$ cat config.mk
export PLATFORM = asap7
export DESIGN_NAME = dmem_arbiter
export DESIGN_NICKNAME = d
export VERILOG_FILES = /design/src/rtl/dmem_arbiter.sv
export SDC_FILE = /design/constraint.sdc
export NUM_CORES = 1
export LEC_CHECK = 0
export ABC_AREA = 1
export BUFFER_PORTS_ARGS = -buffer_cell BUFx2_ASAP7_75t_R
export CORE_MARGIN = 1.5
export CORE_UTILIZATION = 35
export CORNER = BC
export DETAILED_ROUTE_END_ITERATION = 8
export GPL_ROUTABILITY_DRIVEN = 0
export HOLD_SLACK_MARGIN = 3.0
export PLACE_DENSITY = 0.83
export SKIP_LAST_GASP = 1
export SLEW_MARGIN = 0
export SYNTH_ARGS = -nofsm -noshare
export SYNTH_HDL_FRONTEND = slang
export SYNTH_SLANG_ARGS = --single-unit
$ cat constraint.sdc
# times in ps, capacitances in fF
create_clock -name clk -period 170 [get_ports clk]
set_input_delay 25.5 -clock clk [delete_from_list [all_inputs] [get_ports clk]]
set_output_delay 25.5 -clock clk [all_outputs]
set_load 0.5 [all_outputs]
$ cat src/rtl/dmem_arbiter.sv
// dmem_arbiter
//   Shares the single Memory150 data request port between the CPU data
//   port and the graphics bypass write port. CPU accesses win by default;
//   a waiting graphics write is forced through after STARVE_LIMIT
//   consecutive CPU grants. The CPU pipeline is stalled until its access
//   completes.
//
//   Ports
//     clk, rst          : clock, synchronous active-low reset
//     cpu_re/cpu_we     : CPU load request / store byte enables (store wins)
//     cpu_addr/cpu_din  : CPU byte address / store data
//     cpu_dout          : registered data of the last completed load
//     cpu_stall         : pipeline stall while a CPU access is outstanding
//     gfx_valid/addr/din/we : graphics write request, held until accepted
//     gfx_ready         : graphics request accepted this cycle
//     mem_req_valid/ready, mem_addr/din/we : memory request handshake
//     mem_rdata/mem_rdata_valid : memory read return
module dmem_arbiter #(
   parameter int unsigned STARVE_LIMIT = 4
) (
   input  logic        clk,
   input  logic        rst,
   input  logic        cpu_re,
   input  logic [3:0]  cpu_we,
   input  logic [31:0] cpu_addr,
   input  logic [31:0] cpu_din,
   output logic [31:0] cpu_dout,
   output logic        cpu_stall,
   input  logic        gfx_valid,
   input  logic [31:0] gfx_addr,
   input  logic [31:0] gfx_din,
   input  logic [3:0]  gfx_we,
   output logic        gfx_ready,
   output logic        mem_req_valid,
   input  logic        mem_req_ready,
   output logic [31:0] mem_addr,
   output logic [31:0] mem_din,
   output logic [3:0]  mem_we,
   input  logic [31:0] mem_rdata,
   input  logic        mem_rdata_valid
);

   localparam int unsigned CNT_W =
      ($clog2(STARVE_LIMIT + 1) > 3) ? $clog2(STARVE_LIMIT + 1) : 3;
   localparam logic [CNT_W-1:0] LIMIT = CNT_W'(STARVE_LIMIT);

   typedef enum logic [2:0] {
      IDLE,
      CPU_ISSUE,
      CPU_RDWAIT,
      CPU_DONE,
      GFX_ISSUE
   } state_t;

   state_t             state_q, state_d;
   logic [CNT_W-1:0]   starve_cnt_q, starve_cnt_d;
   logic [31:0]        cpu_dout_q, cpu_dout_d;

   logic               cpu_store;
   logic               cpu_req;

   assign cpu_store = |cpu_we;
   assign cpu_req   = cpu_re | cpu_store;

   // CPU_DONE is the single cycle in which the pipeline advances.
   assign cpu_stall = cpu_req & (state_q != CPU_DONE);
   assign cpu_dout  = cpu_dout_q;

   always_ff @(posedge clk) begin
      if (!rst) begin
         state_q      <= IDLE;
         starve_cnt_q <= '0;
         cpu_dout_q   <= '0;
      end else begin
         state_q      <= state_d;
         starve_cnt_q <= starve_cnt_d;
         cpu_dout_q   <= cpu_dout_d;
      end
   end

   always_comb begin
      state_d       = state_q;
      starve_cnt_d  = starve_cnt_q;
      cpu_dout_d    = cpu_dout_q;
      mem_req_valid = 1'b0;
      mem_addr      = '0;
      mem_din       = '0;
      mem_we        = '0;
      gfx_ready     = 1'b0;

      case (state_q)
         IDLE: begin
            if (gfx_valid && (starve_cnt_q == LIMIT)) begin
               state_d = GFX_ISSUE;
            end else if (cpu_req) begin
               state_d = CPU_ISSUE;
               // Reaching here with gfx_valid implies the count is below the
               // limit, so the increment already saturates at LIMIT.
               if (gfx_valid) begin
                  starve_cnt_d = starve_cnt_q + CNT_W'(1);
               end
            end else if (gfx_valid) begin
               state_d = GFX_ISSUE;
            end
         end

         CPU_ISSUE: begin
            mem_req_valid = 1'b1;
            mem_addr      = cpu_addr;
            mem_din       = cpu_din;
            // A store takes precedence over a simultaneous load; a pure load
            // presents zero byte enables.
            mem_we        = cpu_we;
            if (mem_req_ready) begin
               state_d = cpu_store ? CPU_DONE : CPU_RDWAIT;
            end
         end

         CPU_RDWAIT: begin
            if (mem_rdata_valid) begin
               cpu_dout_d = mem_rdata;
               state_d    = CPU_DONE;
            end
         end

         CPU_DONE: begin
            state_d = IDLE;
         end

         GFX_ISSUE: begin
            mem_req_valid = 1'b1;
            mem_addr      = gfx_addr;
            mem_din       = gfx_din;
            mem_we        = gfx_we;
            gfx_ready     = mem_req_ready;
            if (mem_req_ready) begin
               state_d      = IDLE;
               starve_cnt_d = '0;
            end
         end

         default: begin
            state_d = IDLE;
         end
      endcase
   end

endmodule

==> metrics.cfg, run 1 <==
[routing]
drc=0
vias_per_cell=6.81
first_iter_violations=94
first_pass_iters=4
ant_nets=0
drt_wl_total_mm=1.70
wl_per_cell_um=2.42
via_count=4784

[cts]
root_buffer=BUFx2
clockBufferDepth=2
clk_pin_slew_ps=26
h-tree-depth=2
numCtsBuffers=5
cts_tree=done
clkLatencyLatePin_ps=38
cts.sinks=38

[sta]
fin_crit_sh_pct=125
slew_viol_final=0
fin_ws_ps=-43.3
finalClockSkew_ps=2.58
min_period_ps=213
hold_violations=0
setup_viol=108
tns_ps=-3257
fmax_mhz=4690
worst_pin_slew_ps=82.2
worst_hold_slack_ps=5.16
rsz0062_at_grt=true
relSlewSlack_pct=74.3

[global_routing]
grt_pass1_vias=4260
globalRouteOverflowTotal=0
grtUsageTotal_pct=10.7
grt_max_degree=41
grt_pass1_wl_mm=2.42

[synthesis]
syn_area_um2=36.3
yosysWarnings=1
ys_seq_elements=38
synthesis.instances=304
syn-num-nets=478
ys_types=22
avgSynthCellArea_um2=0.119
synth.yosys.seq_area_share_pct=30.5

[cells_and_area]
final_common_cell=BUFx2
diodes=0
ff_latch_area_um2=11.1
synthToLayoutAreaGrowth_pct=79.7
final_nets=802
layout_common_cells=304 x BUFx2, 68 x AO32x1, 44 x INVx1
fin_area_um2=65.2
n_fill_cell=497
multi_input_area_um2=21.1
layout-drive-gt1-share_pct=65.5

[worst_hold_path]
min_from=mem_rdata[25]
hp-class=in -> reg

[floorplan]
rows=37
fp.dieW_um=13.2
start_util_pct=35.8
dieArea_um2=174
core_um2=101
ioPinCount=277
dieHeight_um=13.2

[setup_path]
arrival_ps=188
worst_path_max_delay_cell=DFFHQNx1
crit_chain=BUFx3 > NAND3x2 > INVx4 > BUFx12f > AO32x1 > BUFx2
critPathLaunch=state_q[0]
cp-start-kind=flop
cpPeakStageDelay_ps=42
end_kind=primary output
rrSetupSlack_ps=-20
reg2reg_from=state_q[0]
critical_path_class=reg -> out
cp_max_fo=25
required_ps=145

[status]
violations=setup timing
status=finished, violations left

[pwr]
pwr-share-seq_pct=21.2
leakage_uw=0.0435
powerDensity_nw_per_um2=37100
p_sw_uw=903
peakVddDrop_mv=10.6
swShare_pct=37.4
power_uw=2420
pwr-share-clk_pct=10.2
p_int_uw=1510
power_frac_comb_pct=68.6

[job]
max_cap_violations=0

[placed_design]
dpl_cell_area_um2=59.5
portBuffers=276
hpwl_mm=1.34

power groups by stage:
stage	clock network, uW	logic (uW)	registers [uW]
after detailed placement	0	1430	527
after floorplan	0	851	524
after global routing	258	1720	517
after global placement	0	1410	526
final	248	1660	513
after CTS	249	1560	511
routing by layer:
| metal | GRT usage, % | wire length [um] |
|---|---|---|
| M7 | 0 | 0 |
| M6 | 0 | 0 |
| M5 | 3.82 | 111 |
| M4 | 8.58 | 316 |
| M3 | 19.6 | 743 |
| M2 | 21.0 | 527 |
area by class of cell:
type	count	area share, %
Clock inverter	1	0.112
Sequential cell	38	17.0
Clock buffer	7	1.34
Multi-Input combinational cell	186	32.3
Timing Repair Buffer	348	42.4
Tap cell	74	3.31
Inverter	49	3.49
sequential cells by signal (all words and copies together), names as in the netlist:
register      count
starve_cnt_q      3
state_q           3
cpu_dout         32
logic make-up after synthesis:
logic type | count (synthesis) | synth area share, %
flip-flops | 38 | 30.5
AO/OA/AOI/OAI | 116 | 37.2
buffers and inverters | 81 | 13.3
AND/OR/NAND/NOR | 69 | 19.0
worst max-delay path, delay by kind of cell, from the launching register on:
family / cells / cell delay (ps)
AND/OR/NAND/NOR: 1 / 16
buffers and inverters: 4 / 61
AO/OA/AOI/OAI: 1 / 25
flip-flops: 1 / 42
path summary, 6_finish.rpt:
| path | end | cells after the start |
|---|---|---|
| worst min-delay path | cpu_dout[25] | 2 |
| worst max-delay path | mem_addr[15] | 6 |
| worst max register to register | starve_cnt_q[2] | 11 |
| worst min register to register | starve_cnt_q[1] | 3 |
cells in the mapped netlist:
master | number | share of area, %
NOR2x1 | 9 | 2.2
NAND2x1 | 42 | 10
AND4x1 | 1 | 0.28
AND2x2 | 5 | 1.2
AO32x1 | 68 | 22
OAI21x1 | 6 | 1.9
AO21x1 | 1 | 0.24
NOR2x2 | 1 | 0.40
BUFx2 | 26 | 5.2
BUFx3 | 2 | 0.48
OA21x2 | 1 | 0.28
NOR3x1 | 3 | 1.3
INVx1 | 46 | 5.5
NAND3x1 | 6 | 2.7
OA211x2 | 32 | 10
DFFHQNx1 | 38 | 31
BUFx4f | 1 | 0.32
AOI21x1 | 8 | 2.6
NAND2x2 | 2 | 0.80
BUFx6f | 3 | 1.2
INVx2 | 1 | 0.16
INVx3 | 2 | 0.40
stage by stage:
step                      setup slack [ps]  std cells  util, %
after CTS                            -40.6        670     61.1
after floorplan                      -1.80        304        -
after global placement               -1.70        652     58.6
final                                -43.3        703     64.3
after detailed placement             -5.65        652     58.6
after global routing                 -50.6        703     64.3
timing repair:
item                       4_1_cts  5_1_grt
setup endpoints to repair       74      108
hold buffers                     0       25
hold endpoints to repair         0       25
setup buffers                    8        4
gates cloned                     2        6
gates resized for setup         16       26
pin swaps                        6       22
Note: power is estimated with default switching activity, not from simulation.
==> inputs of run 2 (changes only) <==
--- a/constraint.sdc
+++ b/constraint.sdc
@@ -4,2 +4,2 @@
 set_output_delay 25.5 -clock clk [all_outputs]
-set_load 0.5 [all_outputs]
+set_load 2 [all_outputs]
==> run 2 against run 1 <==
Effect of this change: the run still ends with setup timing unresolved; critical path depth down 1; maximum frequency decreased by 1.9%; worst hold slack got worse by 0.17 ps; via count is 1.3% lower; core utilization up 0.20 points.
==> metrics.cfg, run 2 (same netlist as run 1, synthesis figures left out) <==
[setup_path]
crit_chain=INVx3 > NOR2x2 > BUFx6f > AO32x1 > BUFx2
worst_path_max_delay_cell=DFFHQNx2
cp_max_fo=34  ; +36%
required_ps=145  ; about the same
critical_path_class=reg -> out
end_kind=primary output
cpPeakStageDelay_ps=49  ; +7 ps
arrival_ps=192  ; +4 ps
cp-start-kind=flop

[pwr]
p_int_uw=1510  ; -0.57%
peakVddDrop_mv=12.2  ; +15%
p_sw_uw=1050  ; +16%
powerDensity_nw_per_um2=39100  ; +5.4%
leakage_uw=0.0454  ; +4.6%
power_frac_comb_pct=71.7  ; +3.1 points
pwr-share-clk_pct=8.3  ; -1.9 points
pwr-share-seq_pct=20.0  ; -1.2 points
swShare_pct=41.1  ; +3.7 points

[cells_and_area]
ff_latch_area_um2=11.1  ; unchanged
n_fill_cell=510  ; +2.6%
instances_no_fill=698  ; -0.71%
final_nets=797  ; -0.62%
layout-drive-gt1-share_pct=65.5  ; about the same
diodes=0  ; unchanged
multi_input_area_um2=21.0  ; -0.35%
layout_common_cells=295 x BUFx2, 68 x AO32x1, 42 x INVx1
largest_reg_flops=32  ; unchanged
final_common_cell=BUFx2
synthToLayoutAreaGrowth_pct=80.3

[routing]
drt_wl_total_mm=1.73  ; +1.5%
vias_per_cell=6.77  ; -0.59%
drc=0  ; unchanged
first_pass_iters=4  ; unchanged
wl_m2_um=538  ; +2.1%
wl_per_cell_um=2.47  ; +2.3%
ant_nets=0  ; unchanged
wl_m3_um=756  ; +1.7%
first_iter_violations=95  ; +1.1%
via_count=4722  ; -1.3%
wl_m4_um=320  ; +1.3%

[sta]
rsz0062_at_grt=true
slew_viol_final=0  ; unchanged
tns_ps=-3922  ; -665 ps
finalClockSkew_ps=3.21  ; +0.633 ps
min_period_ps=217  ; +4.05 ps
setup_viol=109  ; +0.93%
fin_ws_ps=-47.4  ; -4.05 ps
hold_violations=0  ; unchanged
fin_crit_sh_pct=128  ; +2.4 points
relSlewSlack_pct=75.3  ; +1.0 points
worst_pin_slew_ps=78.9  ; -3.28 ps
fmax_mhz=4600  ; -1.9%

[floorplan]
rows=37  ; unchanged
dieHeight_um=13.2  ; unchanged
ioPinCount=277  ; unchanged
core_um2=101  ; unchanged
start_util_pct=35.8  ; unchanged
dieArea_um2=174  ; unchanged
fp.dieW_um=13.2  ; unchanged

[global_routing]
globalRouteOverflowTotal=0  ; unchanged
grt_max_degree=37  ; -9.8%
grtUsageTotal_pct=10.5  ; -0.20 points
grt_pass1_wl_mm=2.37  ; -2.2%
grt_pass1_vias=4139  ; -2.8%

[cts]
numCtsBuffers=5  ; unchanged
cts_tree=done
root_buffer=BUFx2
clkLatencyLatePin_ps=38  ; about the same
h-tree-depth=2  ; unchanged
clockBufferDepth=2  ; unchanged
clk_pin_slew_ps=25  ; about the same
cts.sinks=38  ; unchanged

[placed_design]
portBuffers=276  ; unchanged
pre_cts_ws_ps=-3.49  ; +2.16 ps
hpwl_mm=1.35  ; +0.47%
dp.cells=648  ; -0.61%

[worst_hold_path]
hp-class=in -> reg

[status]
status=finished, violations left
violations=setup timing

[job]
max_cap_violations=0  ; unchanged

==> run 2: cell types whose count changed in the layout (fill, tap and decap cells not counted), moves of 2 or more <==
| cell | before | now |
|---|---|---|
| INVx2 | 2 | 5 |
| INVx3 | 3 | 1 |
| BUFx6f | 21 | 18 |
| BUFx2 | 304 | 295 |
| BUFx4f | 0 | 2 |
| BUFx12f | 2 | 7 |
| INVx1 | 44 | 42 |
==> run 2: path summary, 6_finish.rpt <==
check	to	slack [ps]	start	cells after the start
worst max-delay path	mem_addr[25]	-47	state_q[2]	5
worst min-delay path	cpu_dout[9]	5	mem_rdata[9]	2
worst max register to register	cpu_dout[5]	-26	state_q[0]	10
worst min register to register	starve_cnt_q[1]	50	starve_cnt_q[1]	3
==> run 2: cell type report <==
type                       instances  share of cell area (%)
tap                               74                    3.30
multi-input combinational        186                    32.1
inverter                          49                    3.50
clock buffer                       8                    1.20
sequential                        38                    17.0
timing repair buffer             343                    42.9
==> run 2: worst max-delay path: cells and delay by family (launching register included) <==
kind / cells / cell delay (ps)
buf+inv: 3 / 50
flops: 1 / 49
compound gates: 1 / 29
simple gates: 1 / 15
==> run 2: power by group through the flow <==
| stage | sequential, uW | combinational (uW) | clock [uW] |
|---|---|---|---|
| 6_report | 511 | 1830 | 211 |
| 5_1_grt | 516 | 1900 | 224 |
| 4_1_cts | 511 | 1630 | 213 |
| 3_5_place_dp | 523 | 1570 | 0 |
| 3_3_place_gp | 522 | 1550 | 0 |
| 2_1_floorplan | 524 | 1010 | 0 |
==> run 2: timing repair <==
action,in CTS,in global routing
pin swaps,3,11
endpoints found under the setup margin,74,109
hold endpoints to repair,0,14
hold buffers,0,14
setup buffers,5,12
resized for setup,7,45
gates cloned,0,11
==> run 2: metrics by stage <==
stage,area (um^2),utilization (%),total power (uW),hold WS [ps]
floorplan,36.6,-,1540,30.8
global placement,58.9,58.1,2070,47.3
detailed placement,58.9,58.1,2090,48.1
CTS,60.6,59.7,2350,4.14
global route,65.4,64.5,2640,2.85
finish,65.4,64.5,2560,4.99
==> run 2: metal layers <==
layer	GRT usage (%)	share of wire [%]	up-vias
M4	8.83	19	125
M5	4.24	6.3	4
M6	0	0	0
M1	-	-	1763
M3	19.1	44	534
M7	0	0	-
M2	20.0	31	2296
==> inputs of run 3 (changes only) <==
Settings changed: HOLD_SLACK_MARGIN 3.0 to 15.0.
==> run 3 against run 2 <==
Effect of this change: sequential cell count stayed put; via count is 3.5% higher; critical path type unchanged; the flow still finishes with violations (setup timing); maximum frequency hardly changed; sequential power hardly changed.
==> metrics.cfg, run 3 (same netlist as run 1, synthesis figures left out) <==
[status]
status=finished, violations left
violations=setup timing

[pwr]
leakage_uw=0.0470  ; +3.4%
p_int_uw=1520  ; +0.81%
peakVddDrop_mv=12.2  ; +0.43%
powerDensity_nw_per_um2=38100  ; -2.4%
pwr-share-seq_pct=19.9  ; about the same
power_frac_comb_pct=71.9  ; +0.2 points
swShare_pct=41.0  ; -0.17 points
pwr-share-clk_pct=8.2  ; about the same
p_sw_uw=1050  ; +0.12%

[sta]
worst_pin_slew_ps=82.3  ; +3.33 ps
fmax_mhz=4600  ; about the same
min_period_ps=217  ; -0.130 ps
rsz0062_at_grt=true
fin_crit_sh_pct=128  ; about the same
finalClockSkew_ps=2.96  ; -0.249 ps
slew_viol_final=0  ; unchanged
hold_violations=0  ; unchanged
relSlewSlack_pct=74.3  ; -1.0 points
tns_ps=-3926  ; -3.97 ps
fin_ws_ps=-47.3  ; +0.130 ps
setup_viol=109  ; unchanged

[routing]
drc=0  ; unchanged
wl_m4_um=309  ; -3.4%
first_iter_violations=104  ; +9.5%
via_count=4889  ; +3.5%
vias_per_cell=6.75  ; -0.18%
wl_m3_um=783  ; +3.6%
wl_per_cell_um=2.44  ; -1.4%
ant_nets=0  ; unchanged
first_pass_iters=4  ; unchanged
drt_wl_total_mm=1.76  ; +2.3%
routed.top_layer=M5
wl_m2_um=553  ; +2.8%

[floorplan]
start_util_pct=35.8  ; unchanged
fp.dieW_um=13.2  ; unchanged
ioPinCount=277  ; unchanged
dieHeight_um=13.2  ; unchanged
rows=37  ; unchanged
core_um2=101  ; unchanged
dieArea_um2=174  ; unchanged

[cells_and_area]
n_fill_cell=485  ; -4.9%
final_nets=823  ; +3.3%
largest_reg_flops=32  ; unchanged
layout-drive-gt1-share_pct=66.9  ; +1.4 points
layout_common_cells=321 x BUFx2, 68 x AO32x1, 42 x INVx1
synthToLayoutAreaGrowth_pct=85.7
diodes=0  ; unchanged
instances_no_fill=724  ; +3.7%
final_common_cell=BUFx2

[worst_hold_path]
hp-class=in -> reg
min_from=mem_rdata[21]

[placed_design]
dp.cells=648  ; unchanged
hpwl_mm=1.35  ; unchanged
portBuffers=276  ; unchanged

[setup_path]
arrival_ps=192  ; about the same
cpPeakStageDelay_ps=49  ; about the same
worst_path_max_delay_cell=DFFHQNx2
cp_max_fo=34  ; unchanged
critical_path_class=reg -> out
cp_top_family=buffers and inverters
required_ps=145  ; about the same
cp-start-kind=flop
crit_chain=INVx3 > NOR2x2 > BUFx6f > AO32x1 > BUFx2
critPathLaunch=state_q[2]
reg2reg_from=state_q[0]
path_buf_inv=3  ; unchanged
end_kind=primary output

[cts]
cts.sinks=38  ; unchanged
clk_pin_slew_ps=26  ; about the same
root_buffer=BUFx2
clockBufferDepth=2  ; unchanged
cts_tree=done
numCtsBuffers=5  ; unchanged
h-tree-depth=2  ; unchanged
clkLatencyLatePin_ps=38  ; about the same

[job]
max_cap_violations=0  ; unchanged

[global_routing]
grt_pass1_vias=4337  ; +4.8%
grt_pass1_wl_mm=2.46  ; +3.7%
grtUsageTotal_pct=10.9  ; +0.35 points
grt_max_degree=37  ; unchanged
globalRouteOverflowTotal=0  ; unchanged

## run 3: cell types whose count changed in the layout (fill, tap and decap cells not counted)
cell	before	now
BUFx12f	7	8
BUFx2	295	321
BUFx3	28	29
BUFx6f	18	17
NAND2x2	7	6
## run 3: final cells by class
type                            count  area, um^2  area share [%]
Multi-Input combinational cell    185        20.8            30.9
Inverter                           49        2.29            3.40
Sequential cell                    38        11.1            16.5
Timing Repair Buffer              370        30.2            44.8
Clock buffer                        8       0.787            1.17
Tap cell                           74        2.16            3.20
## run 3: worst paths after layout
kind	to	slack, ps	depth (start not counted)
worst max register to register	cpu_dout[13]	-27	10
worst max-delay path	mem_addr[25]	-47	5
worst min register to register	starve_cnt_q[1]	50	3
worst min-delay path	cpu_dout[21]	17	3
## run 3: per-stage QoR
step / power, uW / setup slack, ps / area [um^2] / utilization (%) / hold slack, ps
2_1_floorplan: 1540 / -3.27 / 36.6 / - / 30.8
3_3_place_gp: 2070 / -0.614 / 58.9 / 58.1 / 47.3
3_5_place_dp: 2090 / -3.49 / 58.9 / 58.1 / 48.1
4_1_cts: 2370 / -43.3 / 62.9 / 62.0 / 15.7
5_1_grt: 2660 / -53.4 / 67.4 / 66.4 / 15.1
6_report: 2570 / -47.3 / 67.4 / 66.4 / 16.7
## run 3: power groups by stage
stage / sequential [uW] / clock [uW] / combinational, uW
detailed placement: 523 / 0 / 1570
CTS: 511 / 213 / 1640
global route: 516 / 223 / 1920
floorplan: 524 / 0 / 1010
global placement: 522 / 0 / 1550
finish: 512 / 211 / 1850
## run 3: routing by layer
| metal | vias to the layer above | GRT usage, % |
|---|---|---|
| M1 | 1814 | - |
| M2 | 2422 | 21.4 |
| M3 | 527 | 20.4 |
| M4 | 126 | 7.48 |
| M5 | 0 | 4.28 |
| M6 | 0 | 0 |
| M7 | - | 0 |
## run 3: worst min-delay path, stage by stage
cell and delay [ps]:
BUFx2 10, BUFx2 12, OA211x2 21
## run 3: repair_timing
action,CTS,global route
resized for setup,7,42
endpoints found under the hold margin,32,7
endpoints found under the setup margin,74,109
gates cloned,0,10
setup buffers,5,14
pin swaps,3,10
hold buffers,32,7
